### src/rtl/int_pkg.sv
// Shared types and constants for the interrupt acknowledge sequencer.
// The optional INT_ACK_NEST_EN macro is consumed by interrupt_ack_sequencer.sv.
package int_pkg;

  localparam int ID_W   = 5;
  localparam int PRIO_W = 3;

  // Thread-level running priority: lower than every real priority (0..7).
  localparam logic [3:0] IDLE_PRIO = 4'h8;

  typedef enum logic [1:0] {
    IDLE  = 2'd0,
    REQ   = 2'd1,
    ENTER = 2'd2,
    EXIT  = 2'd3
  } ack_state_t;

  typedef struct packed {
    logic [ID_W-1:0]   id;
    logic [PRIO_W-1:0] prio;
  } int_entry_t;

  // Vector table holds 4-byte entries; wrap-around of the add is ignored.
  function automatic logic [31:0] vec_of(input logic [31:0] base, input logic [ID_W-1:0] id);
    return base + {25'b0, id, 2'b00};
  endfunction

endpackage

### src/rtl/interrupt_ack_sequencer_if.sv
// Core-side vectoring handshake between the sequencer (master) and the core (slave).
interface interrupt_ack_sequencer_if;

  // take_req/vec_addr are held stable from assertion until take_ack is seen
  // high at a rising edge; the transfer completes on that edge. reti is an
  // independent single-cycle pulse from the core.
  logic        take_req;
  logic [31:0] vec_addr;
  logic        take_ack;
  logic        reti;

  modport master (output take_req, output vec_addr, input take_ack, input reti);
  modport slave  (input take_req, input vec_addr, output take_ack, output reti);

endinterface

### src/rtl/interrupt_ack_sequencer_nest_stack.sv
// LIFO of active interrupts {id, prio}; push and pop are never simultaneous.
module int_nest_stack
  import int_pkg::*;
#(
  parameter int DEPTH = 4
) (
  input  logic       clk,
  input  logic       rst,
  input  logic       push,
  input  logic       pop,
  input  int_entry_t din,
  output int_entry_t top,
  output logic [3:0] depth,
  output logic       full,
  output logic       empty
);

  // Storage is sized for the maximum legal depth; only DEPTH slots are reachable.
  int_entry_t mem_q [8];
  int_entry_t mem_d [8];
  logic [3:0] cnt_q, cnt_d;
  logic [2:0] top_idx;

  assign full    = (cnt_q == 4'(DEPTH));
  assign empty   = (cnt_q == 4'd0);
  assign depth   = cnt_q;
  assign top_idx = cnt_q[2:0] - 3'd1;
  assign top     = empty ? '0 : mem_q[top_idx];

  always_comb begin
    mem_d = mem_q;
    cnt_d = cnt_q;
    if (push && !full) begin
      mem_d[cnt_q[2:0]] = din;
      cnt_d             = cnt_q + 4'd1;
    end else if (pop && !empty) begin
      cnt_d = cnt_q - 4'd1;
    end
  end

  always_ff @(posedge clk or posedge rst) begin
    if (rst) begin
      cnt_q <= 4'd0;
      for (int i = 0; i < 8; i++) mem_q[i] <= '0;
    end else begin
      cnt_q <= cnt_d;
      mem_q <= mem_d;
    end
  end

endmodule

### src/rtl/interrupt_ack_sequencer.sv
// Processor-side interrupt responder: preemption decision, vector handshake, ack pulses.
// Define INT_ACK_NEST_EN for nesting up to DEPTH; otherwise one active interrupt at a time.
module interrupt_ack_sequencer
  import int_pkg::*;
#(
  parameter int DEPTH = 4
) (
  input  logic                        clk,
  input  logic                        rst,
  input  logic                        gie,
  input  logic                        int_flag,
  input  logic [ID_W-1:0]             int_ID,
  input  logic [PRIO_W-1:0]           _priority,
  input  logic [31:0]                 ivt_base,
  interrupt_ack_sequencer_if.master   core,
  output logic                        ack_start,
  output logic [ID_W-1:0]             ack_start_id,
  output logic                        ack_end,
  output logic [ID_W-1:0]             ack_end_id,
  output logic [3:0]                  cur_prio,
  output logic [3:0]                  nest_depth,
  output logic                        proto_err,
  output ack_state_t                  dbg_state
);

`ifdef INT_ACK_NEST_EN
  localparam int EFF_DEPTH = DEPTH;
`else
  localparam int EFF_DEPTH = (DEPTH > 1) ? 1 : DEPTH;
`endif

  localparam logic [1:0] S_IDLE  = IDLE;
  localparam logic [1:0] S_REQ   = REQ;
  localparam logic [1:0] S_ENTER = ENTER;
  localparam logic [1:0] S_EXIT  = EXIT;

  logic [1:0]        state_q, state_d;
  logic [ID_W-1:0]   id_q, id_d;
  logic [PRIO_W-1:0] prio_q, prio_d;
  logic [31:0]       vec_q, vec_d;
  logic [ID_W-1:0]   ack_start_id_q, ack_start_id_d;
  logic [ID_W-1:0]   ack_end_id_q, ack_end_id_d;
  logic              reti_pend_q, reti_pend_d;
  logic              proto_err_q, proto_err_d;

  logic       push, pop, full, empty, eligible, eff_reti;
  int_entry_t entry, top;
  logic [3:0] depth;

  assign entry = '{id: id_q, prio: prio_q};

  int_nest_stack #(.DEPTH(EFF_DEPTH)) u_stack (
    .clk   (clk),
    .rst   (rst),
    .push  (push),
    .pop   (pop),
    .din   (entry),
    .top   (top),
    .depth (depth),
    .full  (full),
    .empty (empty)
  );

  // Strict less-than: equal priority never preempts, which also masks the
  // just-acknowledged ID the controller still shows right after ENTER.
  assign eligible = int_flag & gie & ({1'b0, _priority} < cur_prio) & ~full;
  assign eff_reti = core.reti | reti_pend_q;

  always_comb begin
    state_d        = state_q;
    id_d           = id_q;
    prio_d         = prio_q;
    vec_d          = vec_q;
    ack_start_id_d = ack_start_id_q;
    ack_end_id_d   = ack_end_id_q;
    reti_pend_d    = reti_pend_q | core.reti;
    proto_err_d    = 1'b0;
    push           = 1'b0;
    pop            = 1'b0;
    case (state_q)
      S_IDLE: begin
        if (eff_reti && !empty) begin
          state_d      = S_EXIT;
          ack_end_id_d = top.id;
        end else if (eff_reti) begin
          proto_err_d = 1'b1;
          reti_pend_d = 1'b0;
        end else if (eligible) begin
          id_d    = int_ID;
          prio_d  = _priority;
          vec_d   = vec_of(ivt_base, int_ID);
          state_d = S_REQ;
        end
      end
      S_REQ: begin
        if (core.take_ack) begin
          state_d        = S_ENTER;
          ack_start_id_d = id_q;
        end
      end
      S_ENTER: begin
        push    = 1'b1;
        state_d = S_IDLE;
      end
      S_EXIT: begin
        pop         = 1'b1;
        reti_pend_d = core.reti;
        state_d     = S_IDLE;
      end
      default: state_d = S_IDLE;
    endcase
  end

  always_ff @(posedge clk or posedge rst) begin
    if (rst) begin
      state_q        <= S_IDLE;
      id_q           <= '0;
      prio_q         <= '0;
      vec_q          <= '0;
      ack_start_id_q <= '0;
      ack_end_id_q   <= '0;
      reti_pend_q    <= 1'b0;
      proto_err_q    <= 1'b0;
    end else begin
      state_q        <= state_d;
      id_q           <= id_d;
      prio_q         <= prio_d;
      vec_q          <= vec_d;
      ack_start_id_q <= ack_start_id_d;
      ack_end_id_q   <= ack_end_id_d;
      reti_pend_q    <= reti_pend_d;
      proto_err_q    <= proto_err_d;
    end
  end

  assign core.take_req = (state_q == S_REQ);
  assign core.vec_addr = vec_q;
  assign ack_start     = (state_q == S_ENTER);
  assign ack_start_id  = ack_start_id_q;
  assign ack_end       = (state_q == S_EXIT);
  assign ack_end_id    = ack_end_id_q;
  assign cur_prio      = empty ? IDLE_PRIO : {1'b0, top.prio};
  assign nest_depth    = depth;
  assign proto_err     = proto_err_q;
  assign dbg_state     = ack_state_t'(state_q);

endmodule

### src/flat_wrapper.sv
// flat-port wrapper written by rule: the top's interface ports become plain ports
module interrupt_ack_sequencer_flat import int_pkg::*;
#(
  parameter int DEPTH = 4
)
  (clk, rst, gie, int_flag, int_ID, _priority, ivt_base, ack_start, ack_start_id, ack_end, ack_end_id, cur_prio, nest_depth, proto_err, dbg_state, core_take_req, core_vec_addr, core_take_ack, core_reti);
  interrupt_ack_sequencer_if core_i ();
  input  logic clk;
  input  logic rst;
  input  logic gie;
  input  logic int_flag;
  input  logic [ID_W-1:0] int_ID;
  input  logic [PRIO_W-1:0] _priority;
  input  logic [31:0] ivt_base;
  output logic ack_start;
  output logic [ID_W-1:0] ack_start_id;
  output logic ack_end;
  output logic [ID_W-1:0] ack_end_id;
  output logic [3:0] cur_prio;
  output logic [3:0] nest_depth;
  output logic proto_err;
  output ack_state_t dbg_state;
  output wire logic [$bits(core_i.take_req)-1:0] core_take_req;
  output wire logic [$bits(core_i.vec_addr)-1:0] core_vec_addr;
  input wire logic [$bits(core_i.take_ack)-1:0] core_take_ack;
  input wire logic [$bits(core_i.reti)-1:0] core_reti;
  assign core_take_req = core_i.take_req;
  assign core_vec_addr = core_i.vec_addr;
  assign core_i.take_ack = core_take_ack;
  assign core_i.reti = core_reti;
  interrupt_ack_sequencer #(.DEPTH(DEPTH)) u_core (.clk(clk), .rst(rst), .gie(gie), .int_flag(int_flag), .int_ID(int_ID), ._priority(_priority), .ivt_base(ivt_base), .core(core_i), .ack_start(ack_start), .ack_start_id(ack_start_id), .ack_end(ack_end), .ack_end_id(ack_end_id), .cur_prio(cur_prio), .nest_depth(nest_depth), .proto_err(proto_err), .dbg_state(dbg_state));
endmodule
### config.mk
export PLATFORM = asap7
export DESIGN_NAME = interrupt_ack_sequencer_flat
export DESIGN_NICKNAME = d
export VERILOG_FILES = /design/src/rtl/int_pkg.sv /design/src/rtl/interrupt_ack_sequencer_if.sv /design/src/rtl/interrupt_ack_sequencer_nest_stack.sv /design/src/rtl/interrupt_ack_sequencer.sv /design/src/flat_wrapper.sv
export SDC_FILE = /design/constraint.sdc
export NUM_CORES = 1
export LEC_CHECK = 0
export BUFFER_PORTS_ARGS = -buffer_cell BUFx2_ASAP7_75t_R
export CAP_MARGIN = 30
export CORE_ASPECT_RATIO = 1.1
export CORE_MARGIN = 1.5
export CORE_UTILIZATION = 59
export CORNER = BC
export DETAILED_ROUTE_END_ITERATION = 12
export PLACE_DENSITY_LB_ADDON = 0.08
export SYNTH_ARGS = -nofsm -noshare
export SYNTH_HDL_FRONTEND = slang
export SYNTH_SLANG_ARGS = --single-unit
export TNS_END_PERCENT = 10
### constraint.sdc
# times in ps, capacitances in fF
create_clock -name clk -period 300 [get_ports clk]
set_clock_uncertainty 10 [all_clocks]
set_input_delay 30 -clock clk [delete_from_list [all_inputs] [get_ports clk]]
set_output_delay 30 -clock clk [all_outputs]
set_load 10 [all_outputs]
==> metrics.txt, run 1 <==
DP HPWL 1620 µm; Starting Density 0.604; DRC viols 0; Max-Cap Viols 0; Yosys Warn Count 1; fill cell count 839; largest net degree at the start of global routing 42; M4 Use GR 0.0455; worst r2r src u_core.u_stack.depth[1]$_DFFE_PP0P_; register area 46.2 µm²; internal reg-to-reg setup slack 4 ps; IO Count 102; TNS Setup 0 ps; reg2reg path depth 9; final wirelength 2290 µm; # port buffers 101; instance count on the critical path 9; placed cell areas 115 µm²; core area 168 µm²; via/cell ratio 6.86; Worst Setup EP u_core.prio_q[0]$_DFFE_PP0P_; CTS tree done; Worst-path clk slew 12 ps; DRT iter0 DRCs 188; global-route M2 utilization 0.222; global route total overflow 0; final hold vios 0; LEAKAGE 70.4 nW; Buf+Inv Stages, Crit Path 2; Worst Path Required 336 ps; outcome finished clean; worst reg2reg endpoint u_core.prio_q[0]$_DFFE_PP0P_; CP delay by family, top simple AND/OR/NAND/NOR gates; WL M4 304 µm; startpoint types flop; Worst-Skew Late Latency 62 ps; pre-CTS WS 23.8 ps; Die Ht 16.8 µm; drt pass-1 iters 4; Final Wtd Congestion 0.566; die span in x 15.5 µm; die area 260 µm²; slowest CP cell DFFASRHQNx1; post-route minimum period 296 ps; post-synth top area share 0.455; worst setup path start u_core.u_stack.depth[1]$_DFFE_PP0P_; CP max stage delay 55 ps; Yosys reg bits 122; H-tree Lvls 4; WS Path Type flop to flop; post-layout util 0.749; fin. max-slew vios 0; critical path fanouts, max 21; post-route design area 126 µm²; commonest cells after routing, fill and taps aside 174 x BUFx2, 122 x DFFASRHQNx1, 122 x TIEHIx1; area leader, netlist DFFASRHQNx1; M3 GRT Util 0.225; WHS 1.50 ps; cell area after synthesis 102 µm²; WL M3 1180 µm; first-pass GRT wire length 3630 µm; M2 WL 735 µm; Tcrit/Tclk final 0.987; VDD IR-drop max 6.49 mV; wire per inst 2.04 µm; gr busiest metal M3; commonest non-fill, non-tap cell in the layout BUFx2; Final ANT Viol Nets 0; clock root cell BUFx4; share of cells above drive strength 1 0.432; crit path DAT 332 ps; Rel. slew slack 0.526; critical path cell sequence AND2x4 -> XNOR2x2 -> NOR2x1 -> AO221x1 -> AND4x2 -> BUFx3 -> OR4x1 -> OA21x2 -> BUFx2; nets 1054; vias in the first global route 7197; vias 7677; worst slew pin tran 152 ps; Cells after Synth 720; Clock Path Buffers 2; Cell Pwr Density 24600 nW/µm²; Placed Instances 1012; mean post-synth cell area 0.141 µm²; CP endpoint kind flop; final-report setup violation count 0; area growth from synthesis to layout 24.0%; Peak Freq 3.38 GHz; Design Power 3.10 mW; std cell rows 50; hold crit path type input port to async pin; Multi-input gate area 47.1 µm²; fin cells 1119; # diodes 0; Netlist cell types 38; top post-synthesis cells by area DFFASRHQNx1 45%, OA21x2 11%, NAND2x1 8.1%, OR4x1 4.3%, INVx1 3.9%; TritonCTS buffer count 17; register area share after synthesis 0.455; setup ws final 3.97 ps; global-route total usage across every layer 0.106; CTS sink cnt 122
cell usage after synthesis (all sizes together):
cell,instances
AND2,25
AND3,21
AND4,15
AND5,3
AO21,19
AO211,1
AO22,3
AO221,2
AO32,2
AOI21,7
BUF,52
DFFASRHQN,122
FA,2
INV,92
MAJ,1
NAND2,94
NAND3,2
NOR2,8
NOR3,1
OA21,111
OA211,25
OA22,1
OA222,1
OAI21,8
OR2,8
OR3,20
OR4,43
TIEHI,1
XNOR2,8
XOR2,22
cell families after synthesis:
family | Yosys count | share of synthesized area
xor+xnor | 30 | 0.0473
compound gates | 180 | 0.188
flops | 122 | 0.455
buf+inv | 144 | 0.0815
simple gates | 240 | 0.222
other cells | 1 | 0.000430
fa+ha+maj | 3 | 0.00531
worst min-delay path by stage:
stage          slack, ps                              endpoint                        startpoint  depth (start not counted)
2_1_floorplan         23       u_core.dbg_state[1]$_DFFE_PP0P_                     core_take_ack                          2
3_3_place_gp          28      u_core.ack_end_id[0]$_DFFE_PP0P_  u_core.ack_end_id[0]$_DFFE_PP0P_                          1
3_5_place_dp          29      u_core.ack_end_id[0]$_DFFE_PP0P_  u_core.ack_end_id[0]$_DFFE_PP0P_                          1
4_1_cts              0.2   u_core.core.vec_addr[8]$_DFFE_PP0P_                       ivt_base[7]                          5
5_1_grt              0.3  u_core.core.vec_addr[26]$_DFFE_PP0P_                      ivt_base[26]                          4
6_report               1  u_core.u_stack.mem_q[53]$_DFFE_PP0P_                               rst                          3
repair_timing:
item / 4_1_cts / 5_1_grt
gates resized for setup: 0 / 7
endpoints found under the setup margin: 0 / 4
setup buffers: 0 / 2
hold buffers: 72 / 0
endpoints found under the hold margin: 82 / 0
area by class of cell:
cell class	count	share of cell area
clock buffers	17	0.0267
clock inverters	15	0.0130
inverters	92	0.0323
multi-input cells	453	0.373
flip-flops and latches	122	0.367
well taps	100	0.0231
tie cells	122	0.0423
repair buffers	198	0.122
flip-flops by register name (all words and copies together) (netlist names):
| signal | count |
|---|---|
| u_core.prio_q | 3 |
| u_core.dbg_state | 2 |
| u_core.ack_start_id | 5 |
| u_core.ack_end_id | 5 |
| u_core.core.vec_addr | 32 |
| u_core.u_stack.depth | 4 |
| u_core.reti_pend_q | 1 |
| u_core.proto_err | 1 |
| u_core.id_q | 5 |
| u_core.u_stack.mem_q | 64 |
per-layer routing:
metal	vias up	part of all wire
M5	0	0.027
M3	557	0.52
M7	-	0
M6	0	0
M1	2862	-
M2	4194	0.32
M4	64	0.13
worst reg2reg max path: cells and delay by family, from the launching register on:
| family | cells | stage delay, ps |
|---|---|---|
| buffers and inverters | 2 | 40 |
| and+or+nand+nor | 4 | 101 |
| xor gates and xnor gates | 1 | 35 |
| DFF | 1 | 55 |
| AOI/OAI and AO/OA | 2 | 41 |
report_power, final:
group | internal, mW | leakage, nW | switching, mW
logic | 0.624 | 52.7 | 0.974
registers | 0.758 | 13.4 | 0.101
clock network | 0.348 | 4.31 | 0.299
(Power assumes the default switching activity.)
==> run 2: changes to the inputs <==
BUFFER_PORTS_ARGS = unset   (was -buffer_cell BUFx2_ASAP7_75t_R)
CORE_UTILIZATION = 64   (was 59)
DONT_BUFFER_PORTS = 1   (was unset)
GPL_TIMING_DRIVEN = 0   (was unset)
==> run 2 against run 1 <==
Net effect:
- the flow now finishes with violations (setup timing)
- total power down 1.8%
- critical path depth up 1
- final area up 0.22%
- count of clock-buffer cells in the layout up 3
- non-clock buffer count down 8
- clock power up 6.6%
- global-route usage up 2.7 points
- sequential cell count unchanged
- first-iteration DRC count down 2.1%
- critical endpoint is now u_core.core.vec_addr[12]$_DFFE_PP0P_
- largest power group unchanged
==> metrics.txt, run 2 (synthesis results as in run 1) <==
outcome finished with violations; failing checks setup timing; share of cells above drive strength 1 0.429 (-0.00252); setup ws final -1.60 ps (-5.57 ps); Peak Freq 3.32 GHz (-1.8%); VDD IR-drop max 8.85 mV (+36%); DRT iter0 DRCs 184 (-2.1%); via/cell ratio 7.55 (+10%); first-pass GRT wire length 4110 µm (+13%); Worst Setup EP u_core.core.vec_addr[12]$_DFFE_PP0P_; fin. max-slew vios 0 (unchanged); startpoint types flop; WS Path Type flop to flop; critical path fanouts, max 10 (-52%); fill cell count 601 (-28%); worst r2r src u_core.u_stack.depth[1]$_DFFE_PP0P_; vias in the first global route 7715 (+7.2%); Die Ht 16.2 µm (-3.3%); post-layout util 0.813 (+0.0646); core area 155 µm² (-7.7%); max reg flops 64 (unchanged); # port buffers 0 (-100%); TNS Setup -2.07 ps (-2.07 ps); reg2reg path depth 10 (+1); Final Wtd Congestion 0.623 (+10%); CTS sink cnt 122 (unchanged); IO Count 102 (unchanged); clock root cell BUFx4; commonest non-fill, non-tap cell in the layout BUFx2; DRC viols 0 (unchanged); LEAKAGE 73.3 nW (+4.2%); Final ANT Viol Nets 0 (unchanged); nets 1046 (-0.76%); Cell Pwr Density 24100 nW/µm² (-2.1%); crit path DAT 339 ps (+7 ps); final-report setup violation count 2 (+2); commonest cells after routing, fill and taps aside 162 x BUFx2, 122 x DFFASRHQNx1, 122 x TIEHIx1; CTS tree done; vias 8357 (+8.9%); pre-CTS WS -6.82 ps (-30.6 ps); die area 244 µm² (-6.4%); std cell rows 48 (-4.0%); Design Power 3.05 mW (-1.8%); wire per inst 2.52 µm (+23%); drt pass-1 iters 4 (unchanged); final wirelength 2790 µm (+22%); Worst Path Required 338 ps (about the same); area growth from synthesis to layout 24.3%; Starting Density 0.654 (+0.0507); die span in x 15.0 µm (-3.2%); global-route total usage across every layer 0.133 (+0.0267); unrepaired setup endpoints after global routing true; H-tree Lvls 4 (unchanged); internal reg-to-reg setup slack -2 ps (-6 ps); hold crit path type input port to flop; Worst-Skew Late Latency 64 ps (+2 ps); # diodes 0 (unchanged); global route total overflow 0 (unchanged); Tcrit/Tclk final 1.01 (+0.0186); TritonCTS buffer count 17 (unchanged); largest net degree at the start of global routing 62 (+48%); worst slew pin tran 103 ps (-49.0 ps); worst setup path start u_core.u_stack.depth[1]$_DFFE_PP0P_; Rel. slew slack 0.679 (+0.153); final hold vios 0 (unchanged); Reg with most FFs u_core.u_stack.mem_q; Worst-path clk slew 12 ps (about the same); Max-Cap Viols 0 (unchanged); Clock Path Buffers 2 (unchanged); CP endpoint kind flop; post-route minimum period 302 ps (+5.57 ps); DP HPWL 1700 µm (+5.2%); worst reg2reg endpoint u_core.core.vec_addr[12]$_DFFE_PP0P_
[run 2: power by group]
group | internal (mW) | total [mW] | leakage (nW) | switching (mW)
registers | 0.758 | 0.855 | 13.4 | 0.0975
clock network | 0.406 | 0.690 | 4.67 | 0.283
logic | 0.515 | 1.50 | 55.3 | 0.987
total | 1.68 | 3.05 | 73.3 | 1.37
[run 2: critical path, stage by stage (launching register included)]
cell and delay [ps]:
DFFASRHQNx1 42, BUFx6f 18, BUFx12f 15, AND2x4 14, AO21x1 18, AO22x2 20
AOI21x1 37, AND5x2 46, BUFx4f 24, OR4x1 16, OA21x2 17
[run 2: layout make-up]
type	count	area [µm²]	share of cell area
buffer	52	4.69	0.0372
clock buffer	20	4.07	0.0322
clock inverter	12	1.25	0.00992
inverter	92	4.11	0.0325
multi-input combinational	453	47.2	0.373
sequential	122	46.2	0.366
tap	96	2.80	0.0222
tie	122	5.34	0.0422
timing repair buffer	138	10.7	0.0847
[run 2: worst min path at each step]
stage,start,to,slack [ps],cells past startpoint
2_1_floorplan,core_take_ack,u_core.dbg_state[1]$_DFFE_PP0P_,23,2
5_1_grt,ivt_base[25],u_core.core.vec_addr[25]$_DFFE_PP0P_,0.5,4
6_report,ivt_base[19],u_core.core.vec_addr[21]$_DFFE_PP0P_,1,4
3_5_place_dp,rst,u_core.core.vec_addr[24]$_DFFE_PP0P_,18,1
4_1_cts,ivt_base[24],u_core.core.vec_addr[26]$_DFFE_PP0P_,0.008,4
3_3_place_gp,core_take_ack,u_core.dbg_state[1]$_DFFE_PP0P_,23,2
[run 2: timing repair]
action	CTS	global route
hold buffers	121	6
resized for setup	1	23
cloned	0	2
pin swaps	0	5
setup endpoints to repair	41	42
setup buffers	0	7
hold endpoints to repair	130	10
[run 2: stage by stage]
| step | cell area (µm²) | std cells | hold slack (ps) |
|---|---|---|---|
| global route | 126 | 1107 | 0.547 |
| detailed placement | 110 | 939 | 18.3 |
| floorplan | 107 | 841 | 23.0 |
| CTS | 125 | 1092 | 0.00770 |
| finish | 126 | 1107 | 1.42 |
| global placement | 110 | 937 | 23.4 |
[run 2: metal layers]
| metal | vias up | share of wire | routed length, µm | global-route usage |
|---|---|---|---|---|
| M2 | 4391 | 0.26 | 732 | 0.253 |
| M3 | 957 | 0.52 | 1440 | 0.289 |
| M6 | 0 | 0 | 0 | 0 |
| M7 | - | 0 | 0 | 0 |
| M1 | 2846 | - | - | - |
| M4 | 163 | 0.17 | 472 | 0.0600 |
| M5 | 0 | 0.052 | 144 | 0.0474 |
==> run 3: changes to the inputs <==
ABC_AREA = 1   (was unset)
==> run 3 against run 2 <==
Net effect:
- the flow still finishes with violations (setup timing)
- global-route usage down 0.82 points
- wire length down 5.9%
- non-clock buffer count up 14
- sequential power up 20%
- highest routed layer unchanged
- synthesized area up 6.8%
- count of clock-buffer cells in the layout up 5
- synthesized cell count up 11%
- setup slack worse by 7.7 ps
- critical path depth up 4
==> metrics.txt, run 3 <==
outcome finished with violations; failing checks setup timing; Tcrit/Tclk final 1.03 (+0.0257); startpoint types flop; std cell rows 50 (+4.2%); # diodes 0 (unchanged); Final ANT Viol Nets 0 (unchanged); Starting Density 0.650 (-0.00424); wire per inst 2.16 µm (-14%); # port buffers 0 (unchanged); via/cell ratio 6.83 (-9.5%); post-route minimum period 309 ps (+7.71 ps); nets 1148 (+9.8%); Placed Instances 1020 (+8.6%); placed cell areas 117 µm² (+6.4%); share of cells above drive strength 1 0.296 (-0.134); Worst-Skew Late Latency 61 ps (-3 ps); CP endpoint kind flop; Cell Pwr Density 30000 nW/µm² (+25%); vias in the first global route 7866 (+2.0%); die area 257 µm² (+5.4%); crit path DAT 345 ps (+6 ps); top post-synthesis cells by area DFFASRHQNx1 43%, OAI21x1 10%, NOR2x1 8.1%, AO21x1 5.6%, INVx1 5.5%; area leader, netlist DFFASRHQNx1; Peak Freq 3.23 GHz (-2.5%); global-route M2 utilization 0.241 (-0.0117); area growth from synthesis to layout 25.6%; LEAKAGE 70.5 nW (-3.9%); CTS tree done; Final Wtd Congestion 0.601 (-3.7%); cell area after synthesis 109 µm² (+6.8%); hold crit path type input port to flop; final wirelength 2620 µm (-5.9%); fin. max-slew vios 0 (unchanged); commonest cells after routing, fill and taps aside 162 x BUFx2, 132 x INVx1, 122 x DFFASRHQNx1, 122 x TIEHIx1; top cells by count, synth 136 x INVx1, 122 x DFFASRHQNx1, 101 x NOR2x1; Simple-Gate Fraction of Synth Area 0.205 (-0.0167); global-route total usage across every layer 0.125 (-0.00823); post-route design area 136 µm² (+7.9%); Rel. slew slack 0.642 (-0.0372); gr busiest metal M3; DP HPWL 1790 µm (+5.3%); global route total overflow 0 (unchanged); unrepaired setup endpoints after global routing true; first-pass GRT wire length 4130 µm (+0.34%); Die Ht 16.7 µm (+2.7%); Reg with most FFs u_core.u_stack.mem_q; Worst-path clk slew 12 ps (about the same); Cells after Synth 797 (+11%); DRT iter0 DRCs 148 (-20%); die span in x 15.4 µm (+2.7%); IO Count 102 (unchanged); vias 8285 (-0.86%); prevailing post-synth register cell DFFASRHQNx1; commonest non-fill, non-tap cell in the layout BUFx2; xor/xnor share of the synthesized area 0.0502 (+0.00292); mean post-synth cell area 0.136 µm² (-3.6%); Compound-Gate Fraction of Synth Area 0.224 (+0.0352); reg2reg path depth 14 (+4); TNS Setup -301 ps (-299 ps); WHS Path Cells 5 (+1); WHS 3.62 ps (+2.20 ps); Max-Cap Viols 0 (unchanged); Netlist cell types 34 (-11%); post-synth top area share 0.426 (-0.0288); fin cells 1213 (+9.6%); CTS sink cnt 122 (unchanged); adder-cell area share of the yosys netlist 0.00376 (-0.00154); setup ws final -9.31 ps (-7.71 ps); critical path fanouts, max 6 (-4); Clock Path Buffers 2 (unchanged); clock root cell BUFx4; H-tree Lvls 4 (unchanged); TritonCTS buffer count 17 (unchanged); M3 GRT Util 0.283 (-0.00626); Yosys reg bits 122 (unchanged); WS Path Type flop to flop; Yosys Warn Count 1 (unchanged); final-report setup violation count 41 (+39); main combinational cell family by area after synthesis compound AO/OA/AOI/OAI gates; VDD IR-drop max 9.79 mV (+11%); Design Power 4.09 mW (+34%); largest net degree at the start of global routing 61 (-1.6%); final hold vios 0 (unchanged); core area 167 µm² (+7.5%); worst slew pin tran 114 ps (+11.9 ps); asr flop ratio synth 1.00 (unchanged); most numerous cell in the Yosys netlist INVx1; M4 Use GR 0.0466 (-0.0134); drt pass-1 iters 4 (unchanged); register area share after synthesis 0.426 (-0.0288); DRC viols 0 (unchanged); Worst Path Required 336 ps (about the same); max reg flops 64 (unchanged)
run 3: changes by cell type in the layout (fill, tap and decap cells not counted), moves of 11 or more:
cell	change
AND4x1	-14
OR3x1	-20
NOR2x1	+89
OA211x2	-23
NAND2x1	-42
OA21x2	-98
AO21x1	+51
OAI21x1	+89
OR4x1	-40
AO22x1	+11
INVx1	+44
NOR3x1	+14
BUFx6f	+11
run 3: final cells by class:
type                       instances  area [µm²]
clock inverter                     7       0.612
sequential                       122        46.2
multi-input combinational        493        52.8
clock buffer                      25        4.80
tie                              122        5.34
inverter                         140        6.46
buffer                            40        3.83
fill                             691        30.6
timing repair buffer             164        13.4
tap                              100        2.92
run 3: critical path, cell delays in order (launching register included):
cell and delay [ps]:
DFFASRHQNx1 42, BUFx6f 19, NAND2x2 18, BUFx3 17
XOR2x2 29, OAI21x1 13, AOI21x1 38, NAND2x1 12
NAND2x1 11, OAI21x1 9, AOI21x1 16, NAND2x2 11
BUFx6f 17, BUFx6f 16, OAI21x1 9
run 3: worst paths after layout:
| kind | end | slack, ps | start |
|---|---|---|---|
| worst max-delay path | u_core.core.vec_addr[5]$_DFFE_PP0P_ | -9 | u_core.u_stack.depth[0]$_DFFE_PP0P_ |
| worst min-delay path | u_core.prio_q[1]$_DFFE_PP0P_ | 4 | _priority[1] |
| worst max register to register | u_core.core.vec_addr[5]$_DFFE_PP0P_ | -9 | u_core.u_stack.depth[0]$_DFFE_PP0P_ |
| worst min register to register | u_core.ack_end_id[0]$_DFFE_PP0P_ | 30 | u_core.ack_end_id[0]$_DFFE_PP0P_ |
| max in group asynchronous | u_core.u_stack.mem_q[63]$_DFFE_PP0P_ | 204 | rst |
| min in group asynchronous | u_core.core.vec_addr[2]$_DFFE_PP0P_ | 11 | rst |
run 3: timing repair:
action	CTS	global route
pin swaps	10	8
gates cloned	4	0
hold endpoints to repair	111	1
setup endpoints to repair	76	75
hold buffers	134	1
setup buffers	20	3
resized for setup	39	8
run 3: cell families after synthesis:
group                      Yosys count
other                                1
DFF                                122
and+or+nand+nor                    235
adders and majority gates            2
AOI/OAI and AO/OA                  222
buffers and inverters              181
xor gates and xnor gates            34
run 3: report_power, final:
part	total (mW)	internal [mW]	switching, mW
logic	2.34	0.760	1.58
registers	1.03	0.880	0.148
clock network	0.722	0.455	0.267
total	4.09	2.10	2.00
run 3: metal layers:
metal | routed length (µm) | part of all wire
M2 | 773 | 0.29
M6 | 0 | 0
M7 | 0 | 0
M5 | 83 | 0.032
M4 | 344 | 0.13
M3 | 1420 | 0.54
run 3: metrics by stage:
step | util | setup WS, ps
final | 0.817 | -9.31
after global placement | 0.700 | -30.9
after detailed placement | 0.704 | -32.3
after floorplan | - | 0.127
after CTS | 0.814 | -7.30
after global routing | 0.817 | -15.9
